==> src/rtl/multiff_pkg.sv <==
// ---------------------------------------------------------------------------
// multiff_pkg
//   Shared definitions for the per-channel byte register bank and its
//   read-side scanner.  Both ends import the same channel geometry so that a
//   channel index produced by the scanner selects the same register the write
//   side would address with that index.
//
//   Contents:
//     DEF_BUSWIDTH    bits per channel byte
//     DEF_CHANNELS    number of channels in the bank
//     DEF_CHANNELBITS width of a channel index
//     state_t         scanner state encoding (ST_IDLE, ST_SEND)
// ---------------------------------------------------------------------------
package multiff_pkg;

  localparam int DEF_BUSWIDTH    = 8;
  localparam int DEF_CHANNELS    = 4;
  localparam int DEF_CHANNELBITS = 2;

  // One state bit is enough: the scanner either waits for a start request or
  // is offering the bytes of a captured snapshot.
  typedef enum logic {
    ST_IDLE = 1'b0,
    ST_SEND = 1'b1
  } state_t;

endpackage : multiff_pkg

==> src/rtl/multiff_scanner.sv <==
// ---------------------------------------------------------------------------
// multiff_scanner
//   Snapshots a CHANNELS*BUSWIDTH parallel bus on a start request and emits
//   it one channel at a time as (byte, channel index) over a valid/ready link,
//   lowest channel first.  Intended to sit between the wide register outputs
//   of the byte bank and a narrow byte-serial consumer.
//
//   Ports:
//     clk       in   1                   system clock, rising edge
//     reset     in   1                   asynchronous, active-high reset
//     inlines   in   CHANNELS*BUSWIDTH   parallel source, channel i at
//                                         [(i+1)*BUSWIDTH-1 : i*BUSWIDTH]
//     start     in   1                   request one full scan (idle only)
//     outlines  out  BUSWIDTH            byte of the channel being offered
//     channel   out  CHANNELBITS         index of the channel being offered
//     valid     out  1                   a byte is offered to the consumer
//     ready     in   1                   consumer accepts when valid && ready
//     busy      out  1                   scan in progress
//     done      out  1                   one-cycle pulse after the last byte
// ---------------------------------------------------------------------------
module multiff_scanner
  import multiff_pkg::*;
#(
  parameter int BUSWIDTH    = DEF_BUSWIDTH,
  parameter int CHANNELS    = DEF_CHANNELS,
  parameter int CHANNELBITS = DEF_CHANNELBITS
) (
  input  logic                         clk,
  input  logic                         reset,
  input  logic [CHANNELS*BUSWIDTH-1:0] inlines,
  input  logic                         start,
  output logic [BUSWIDTH-1:0]          outlines,
  output logic [CHANNELBITS-1:0]       channel,
  output logic                         valid,
  input  logic                         ready,
  output logic                         busy,
  output logic                         done
);

  // The scan ends at the last real channel, not at the top of the index
  // range, so non-power-of-two channel counts never emit a phantom index.
  localparam logic [CHANNELBITS-1:0] LAST_IDX = CHANNELBITS'(CHANNELS - 1);

  state_t                       r_state;
  logic [CHANNELBITS-1:0]       r_idx;
  logic [CHANNELS*BUSWIDTH-1:0] r_snapshot;
  logic [BUSWIDTH-1:0]          r_outlines;
  logic                         r_valid;
  logic                         r_busy;
  logic                         r_done;

  logic [CHANNELBITS-1:0]       w_nextIdx;
  logic [BUSWIDTH-1:0]          w_nextByte;
  logic                         w_transfer;
  logic                         w_lastByte;

  assign w_transfer = r_valid && ready;
  assign w_lastByte = (r_idx == LAST_IDX);
  assign w_nextIdx  = r_idx + CHANNELBITS'(1);

  // Byte of the channel that follows the one currently offered.  Only
  // indices below CHANNELS can match, so out-of-range indices read as zero
  // and the snapshot is never sliced past its top.
  always_comb begin
    w_nextByte = '0;
    for (int i = 0; i < CHANNELS; i++) begin
      if (w_nextIdx == CHANNELBITS'(i)) begin
        w_nextByte = r_snapshot[i*BUSWIDTH +: BUSWIDTH];
      end
    end
  end

  // Scan controller.  The offered byte and index live in flops that only
  // change on a transfer, which keeps data stable while the consumer stalls.
  // A start request is only looked at in idle, so the done cycle (already
  // idle) can launch the next scan back to back with the new capture.
  always_ff @(posedge clk or posedge reset) begin
    if (reset) begin
      r_state    <= ST_IDLE;
      r_idx      <= '0;
      r_snapshot <= '0;
      r_outlines <= '0;
      r_valid    <= 1'b0;
      r_busy     <= 1'b0;
      r_done     <= 1'b0;
    end else begin
      r_done <= 1'b0;
      case (r_state)
        ST_IDLE: begin
          if (start) begin
            r_snapshot <= inlines;
            r_idx      <= '0;
            r_outlines <= inlines[BUSWIDTH-1:0];
            r_valid    <= 1'b1;
            r_busy     <= 1'b1;
            r_state    <= ST_SEND;
          end
        end
        ST_SEND: begin
          if (w_transfer) begin
            if (w_lastByte) begin
              r_idx   <= '0;
              r_valid <= 1'b0;
              r_busy  <= 1'b0;
              r_done  <= 1'b1;
              r_state <= ST_IDLE;
            end else begin
              r_idx      <= w_nextIdx;
              r_outlines <= w_nextByte;
            end
          end
        end
        default: begin
          r_state <= ST_IDLE;
          r_valid <= 1'b0;
          r_busy  <= 1'b0;
        end
      endcase
    end
  end

  assign outlines = r_outlines;
  assign channel  = r_idx;
  assign valid    = r_valid;
  assign busy     = r_busy;
  assign done     = r_done;

endmodule : multiff_scanner

==> config.mk <==
export PLATFORM = asap7
export DESIGN_NAME = multiff_scanner
export DESIGN_NICKNAME = d
export VERILOG_FILES = /design/src/rtl/multiff_pkg.sv /design/src/rtl/multiff_scanner.sv
export SDC_FILE = /design/constraint.sdc
export NUM_CORES = 1
export LEC_CHECK = 0
export ABC_CLOCK_PERIOD_IN_PS = 300
export BUFFER_PORTS_ARGS = -buffer_cell BUFx2_ASAP7_75t_R
export CORE_AREA = 1 1 8.9 9.1
export CORNER = TC
export DETAILED_ROUTE_END_ITERATION = 10
export DIE_AREA = 0 0 9.9 10.1
export GPL_ROUTABILITY_DRIVEN = 0
export PLACE_DENSITY_LB_ADDON = 0.3
export SLEW_MARGIN = 0
export SYNTH_ARGS = -nofsm -noshare
export SYNTH_HDL_FRONTEND = slang
export SYNTH_SLANG_ARGS = --single-unit
==> constraint.sdc <==
# times in ps, capacitances in fF
create_clock -name clk -period 300 [get_ports clk]
set_clock_uncertainty 15 [all_clocks]
set_input_delay 15 -clock clk [delete_from_list [all_inputs] [get_ports clk]]
set_output_delay 15 -clock clk [all_outputs]
set_load 0.5 [all_outputs]
# Word level (Yosys, flattened, before mapping)
# Cells that the tools add are included.
# Widths: inputs -> output; s select.
# word_totals
wordCells	45
inputBits	36
ff_bits	45
# op_classes
reduce_logical	6
muxes	23
n_eq_ne	8
n_addsub	1
bitwise	1
# op_table
cell	n
$mux 8	7
$pmux 8 s2	1
$mux 1	9
$eq 2x2->1 const B	3
$mux 2	3
$reduce_and 3->1	2
$ne 2x1->1 const B	2
$ne 2x2->1 const B	2
$pmux 1 s2	2
$pmux 2 s2	1
$reduce_and 2->1	2
$add 2x1->2 const B	1
$eq 2x1->1 const B	1
$logic_not 2->1	1
$logic_and 1x1->1	1
$not 1->1	1

# Depth between registers and ports, before layout
# Gate-level depths: netlist of run 1.
# depth
depth_word	9
mapped_depth	6

# Worst setup path after synthesis of run 1
# No wires, ideal clock.
# synth_path
path_type	register to register
startpoint	reg r_state
endpoint	reg r_snapshot[10]
path_buffers	2
t_required_ps	266.2
path_slack_ps	58.8
t_arrival_ps	207.4
stages_incl_launch_ff	5
cell_sequence	DFFASRHQNx1 NAND2x2 BUFx3 BUFx2 OA21x2
# synth_between
elab_chain_len	2
# synth_lines
element	line	source
start, declared	multiff_scanner.sv:44	state_t r_state;
start signal, assigned	multiff_scanner.sv:79	r_state <= ST_IDLE;
start signal, assigned	multiff_scanner.sv:96	r_state <= ST_SEND;
start signal, assigned	multiff_scanner.sv:106	r_state <= ST_IDLE;
$not 1->1 (no line)	--	
$reduce_and 2->1 (no line)	--	
end signal, assigned	multiff_scanner.sv:91	r_snapshot <= inlines;
end, declared	multiff_scanner.sv:46	logic [CHANNELS*BUSWIDTH-1:0] r_snapshot;
# No other way between the ends.
# A chain may end at the register's enable or synchronous reset.

# Final worst setup path of run 1
# layout_path
startpoint	reg r_state
endpoint	reg r_snapshot[15]
# The elaborated chain is that of the path after synthesis.

==> results of run 1 <==
[layout make-up]
cell class	instances	area, um^2	share of cell area (%)
sequential	45	17.06	35.69
multi-input combinational	139	14.26	29.84
clock buffer	8	0.9185	1.922
timing repair buffer	152	11.20	23.43
tie	45	1.968	4.118
tap	58	1.691	3.539
inverter	15	0.6998	1.464
[state kept, by name, summed over array words and instances, names as in the netlist]
register	count
r_snapshot	32
outlines	8
channel	2
busy	1
done	1
r_state	1
[power groups by stage]
stage | Sequential [mW] | Combinational [mW] | Clock, mW
6_report | 0.365 | 0.537 | 0.109
5_1_grt | 0.370 | 0.562 | 0.113
4_1_cts | 0.365 | 0.532 | 0.109
3_5_place_dp | 0.372 | 0.448 | 0
3_3_place_gp | 0.370 | 0.446 | 0
2_1_floorplan | 0.359 | 0.411 | 0
[logic make-up (layout without fill, tap and decap cells)]
logic type | after synthesis | count (layout)
AO/OA/AOI/OAI | 78 | 78
AND/OR/NAND/NOR | 61 | 61
flip-flops | 45 | 45
buffers and inverters | 28 | 175
other | 1 | 45
[stage by stage]
| stage | total power, mW | setup slack (ps) | utilization [%] | cells |
|---|---|---|---|---|
| finish | 1.011 | 21.06 | 77.95 | 462 |
| global route | 1.045 | 15.65 | 77.95 | 462 |
| CTS | 1.006 | 24.87 | 77.95 | 462 |
| detailed placement | 0.8199 | 44.70 | 64.57 | 354 |
| global placement | 0.8155 | 45.85 | 64.57 | 354 |
| floorplan | 0.7700 | 58.76 | - | 257 |
[cells in the final DEF, fill, tap and decap left out, types with 2 or more instances in the layout]
master and instances:
BUFx3 3, AND3x1 2, BUFx8 2, OR2x2 2
NAND2x1 34, AO21x1 17, BUFx2 153, OA21x2 42
INVx2 3, TIEHIx1 45, AND2x4 8, INVx1 12
NOR2x1 2, AOI22x1 8, AOI21x1 2, DFFASRHQNx1 45
AO32x2 8, AND2x2 10
[how the worst max path moves through the flow]
stage / to
detailed placement: outlines[3]
global placement: outlines[2]
floorplan: r_snapshot[10]
CTS: r_snapshot[14]
finish: r_snapshot[15]
global route: r_snapshot[14]
[repair_timing]
action | 4_1_cts | 5_1_grt
hold endpoints to repair | 90 | 0
hold buffers | 100 | 0
setup buffers | 0 | 0
[metal layers]
metal  routed length (um)  share of wire, %  GRT usage, %
M6                      0                 0             0
M5                     28               4.2         3.063
M7                      0                 0             0
M4                     60               9.0         2.839
M2                    229                34         17.96
M3                    351                52         19.21
[critical path: stages, from the launching register on]
cell and delay (ps):
DFFASRHQNx1 94, NAND2x2 40, BUFx3 53, OA21x2 36
BUFx2 18
==> metrics, run 1 <==
via count 2670; CTS sink cnt 45; Synth Register Bits 45; power per cell area 21140 mW/mm^2; die area 99.99 um^2; RSZ-0062 raised after global routing no; I/O pins 49; Clock Tree Root BUFx2; violated checks hold timing; endpoints failing hold 7; setup violators final 0; DPL Wire Length 411.3 um; CP endpoint kind register; combinational fraction of design power 53.1%; cts bufs inserted 5; PostCTS Resize Cnt 0; clock slew at reported path FFs 42 ps; Simple-Gate Fraction of Synth Area 17.70%; syn_area_per_cell 0.1570 um^2; Worst EP required 325 ps; Yosys Warn Count 1; layout cell share with drive strength beyond 1 58.17%; Reg2Reg Capture Point r_snapshot[15]; adder-cell share of the synthesized area 0%; P_int 675.4 uW; wirelength, routed 670 um; Period Utilization, post-route 92.98%; Fmax 3.585 GHz; Switching Share 33.16%; H-tree depth 2; Initial Util 54.55%; flop2flop setup slack 21 ps; largest family of logic cells by synthesized area compound AO/OA/AOI/OAI gates; FF-to-FF Start r_state; ys async rst share 100.0%; Synth Cell Area 33.45 um^2; crit path from r_state; clock buffer depth 2; Pre-antenna DRT Iters 3; Synth cell types 24; cell taking the most area after synthesis DFFASRHQNx1; number of global-route vias before repair 2641; main flop type after synthesis DFFASRHQNx1; most instantiated library cell after synthesis DFFASRHQNx1; Clk network pwr share 10.8%; CP max FO 26; Die Height 10.10 um; fin crit period 278.9 ps; R2R depth 4; largest net degree at the start of global routing 46; first-pass GRT wire length 1.146 mm; setup TNS 0 ps; Slew headroom 40.30%; Skew-Pair Late Insertion Delay 55 ps; worst-margin pin slew 191.0 ps; Slew Viols, Final 0; class of the worst hold path in -> async; # diodes 0; post-route cell area 47.79 um^2; commonest cells in the netlist 45 x DFFASRHQNx1, 42 x OA21x2, 34 x NAND2x1; row cnt 29; Avg WL per Cell 1.450 um; kind of critical path reg -> reg; status finished, violations left; GRT Resource Usage Total 8.831%; nets 439; GRT Residual Overflow 0; Synth top area share 51.00%; placed inst area 39.58 um^2; XOR/XNOR Fraction of Synth Area 0%; compound-gate portion of the synthesized area 24.93%; DRT antenna net count 0; max-cap viol count 0; DR iter-0 viols 68; Seq/Total Area, Yosys 51.00%; Leak 34.70 nW; maximum VDD drop 0.005070 V; die width 9.900 um; Min Hold Slack -1.690 ps; CP arrival 304 ps; residual DRC count 0; Mapped Cells 213; Synth-to-Final Area Change 42.89%; I/O Buffers 48; switching power 335.1 uW; DR vias/cell 5.779; synth top area cells DFFASRHQNx1 51%, OA21x2 13%, NAND2x1 8.9%; CTS tree done; CORE AREA 61.31 um^2; # fillers 317; Flop pwr share 36.1%; CP Launch Type register
(Power assumes the default switching activity.)
==> run 2: changes to the inputs <==
Settings changed: ABC_AREA set to 1, CORE_AREA 1 1 8.9 9.1 to 1 1 9.3 9.5, DIE_AREA 0 0 9.9 10.1 to 0 0 10.3 10.5.
==> run 2 against run 1 <==
The flow still finishes with violations (hold timing). Cell area rose by 4.0%. Synthesized area rose by 13%. Clock power fell by 21%. Power fell by 16%. Critical endpoint is now outlines[7]. Highest routed layer unchanged.
==> metrics, run 2 <==
setup TNS 0 ps; ys async rst share 100.0%; Initial Util 54.48%; main flop type after synthesis DFFASRHQNx1; M2 usage 18.87%; cts bufs inserted 5; XOR/XNOR Fraction of Synth Area 0.4257%; GRT Resource Usage Total 9.198%; # diodes 0; max reg flops 32; clock slew at reported path FFs 39 ps; worst-margin pin slew 199.6 ps; maximum VDD drop 0.004553 V; Synth Register Bits 45; Synth top area share 45.28%; Switching Share 41.35%; Flop pwr share 36.9%; global routing's busiest layer M3; switching power 352.1 uW; GRT Residual Overflow 0; CTS sink cnt 45; number of global-route vias before repair 2756; compound-gate portion of the synthesized area 15.21%; synth top area cells DFFASRHQNx1 45%, AO21x1 8.1%, NAND3x1 8.1%; number of setup buffers added after CTS 0; I/O pins 49; violated checks hold timing; I/O Buffers 48; CP endpoint kind register; wirelength, routed 777 um; Top reg by flops r_snapshot; via count 2898; most frequent cells in the layout 123 x BUFx2, 45 x DFFASRHQNx1, 45 x TIEHIx1, 43 x INVx1, 35 x AO21x1; max-cap viol count 0; DPL Wire Length 527.4 um; Clk network pwr share 10.1%; CTS tree done; DR vias/cell 5.878; DR iter-0 viols 37; Worst EP required 321 ps; Synth cell types 22; kind of critical path reg -> reg; FF-to-FF Start r_state; Clock Tree Root BUFx2; commonest cells in the netlist 45 x DFFASRHQNx1, 44 x INVx1, 35 x AO21x1; Mapped Cells 271; # fillers 359; M4 Resource Use GR 2.498%; cell taking the most area after synthesis DFFASRHQNx1; Simple-Gate Fraction of Synth Area 29.06%; class of the worst hold path in -> async; Fmax 3.668 GHz; Leak 33.68 nW; nets 468; most common cell after layout, fill and taps aside BUFx2; Synth-to-Final Area Change 31.89%; largest net degree at the start of global routing 46; die width 10.30 um; die area 108.2 um^2; CP Launch Type register; Slew Viols, Final 0; Period Utilization, post-route 90.87%; Avg WL per Cell 1.576 um; endpoints failing hold 4; DRT antenna net count 0; status finished, violations left; Seq/Total Area, Yosys 45.28%; placed instance count 417; Finished Layout Cells 493; combinational fraction of design power 53.1%; clock buffer depth 2; first-pass GRT wire length 1.273 mm; largest family of logic cells by synthesized area simple AND/OR/NAND/NOR gates; area of the multi-input gates 16.84 um^2; layout cell share with drive strength beyond 1 35.03%; sequential cell area 17.06 um^2; crit path from r_state; M3 Use GR 20.38%; CORE AREA 69.15 um^2; Min Hold Slack -1.315 ps; most instantiated library cell after synthesis DFFASRHQNx1; Skew-Pair Late Insertion Delay 56 ps; Slew headroom 37.61%; power per cell area 17130 mW/mm^2; Synth Cell Area 37.68 um^2; adder-cell share of the synthesized area 0%; P_int 499.3 uW; setup violators final 0; fin crit period 272.6 ps; Pre-antenna DRT Iters 3; Die Height 10.50 um; residual DRC count 0; CP max FO 10; RSZ-0062 raised after global routing no; row cnt 31; H-tree depth 2; Yosys Warn Count 1; CP arrival 294 ps; syn_area_per_cell 0.1390 um^2
[run 2: cell types whose count changed in the layout (fill, tap and decap cells not counted), moves of 19 or more]
| cell | previous run | this run |
|---|---|---|
| AND3x1 | 2 | 32 |
| BUFx2 | 153 | 123 |
| INVx1 | 12 | 43 |
| NAND3x1 | 0 | 19 |
| OA21x2 | 42 | 2 |
[run 2: through the flow]
| stage | setup slack (ps) | hold slack [ps] | power, mW | util [%] | area, um^2 |
|---|---|---|---|---|---|
| after global placement | 38.02 | 24.52 | 0.7444 | 63.65 | 44.02 |
| after floorplan | 26.01 | 7.899 | 0.6954 | - | 39.60 |
| after detailed placement | 30.81 | 24.83 | 0.7502 | 63.65 | 44.02 |
| final | 27.40 | -1.315 | 0.8514 | 71.85 | 49.69 |
| after CTS | 27.82 | 1.384 | 0.8515 | 71.75 | 49.62 |
| after global routing | 19.14 | 1.183 | 0.8813 | 71.85 | 49.69 |
[run 2: cell type report]
| type | count | area share (%) |
|---|---|---|
| Sequential cell | 45 | 34.33 |
| Multi-Input combinational cell | 162 | 33.89 |
| Timing Repair Buffer | 127 | 18.90 |
| Inverter | 46 | 4.137 |
| Tie cell | 45 | 3.961 |
| Tap cell | 62 | 3.639 |
| Clock buffer | 6 | 1.144 |
[run 2: cell families (layout without fill, tap and decap cells)]
logic type,after synthesis,count (layout)
compound gates,58,58
xor+xnor,1,1
buf+inv,63,179
flops,45,45
other cells,1,45
simple gates,103,103
[run 2: final timing paths]
path | endpoint | depth (start not counted) | slack, ps
worst max-delay path | outlines[7] | 5 | 27
worst min-delay path | r_snapshot[14] | 3 | -1
worst max register to register | outlines[7] | 5 | 27
worst min register to register | outlines[5] | 3 | 48
max in group asynchronous | r_snapshot[3] | 3 | 223
min in group clk | outlines[4] | 5 | 1
[run 2: timing repair]
action / CTS / global route
gates resized for setup: 0 / 0
endpoints found under the hold margin: 88 / 1
setup endpoints to repair: 0 / 0
hold buffers: 69 / 1
[run 2: routing by layer]
layer / part of all wire [%] / up-vias / wire, um
M7: 0 / - / 0
M6: 0 / 0 / 0
M5: 3.6 / 0 / 28
M4: 9.1 / 35 / 71
M3: 53 / 189 / 412
M2: 34 / 1535 / 264
M1: - / 1139 / -
[run 2: worst max-delay path: stages (launching register included)]
cell and delay [ps]:
DFFASRHQNx1 70, INVx1 37, AND2x4 43, AOI21x1 47
NAND2x1 21, OAI21x1 17
[run 2: power by group through the flow]
| stage | clock network, mW | registers, mW | logic [mW] |
|---|---|---|---|
| global placement | 0 | 0.319 | 0.425 |
| finish | 0.0856 | 0.314 | 0.452 |
| detailed placement | 0 | 0.321 | 0.430 |
| floorplan | 0 | 0.314 | 0.382 |
| global route | 0.0894 | 0.318 | 0.474 |
| CTS | 0.0854 | 0.314 | 0.452 |
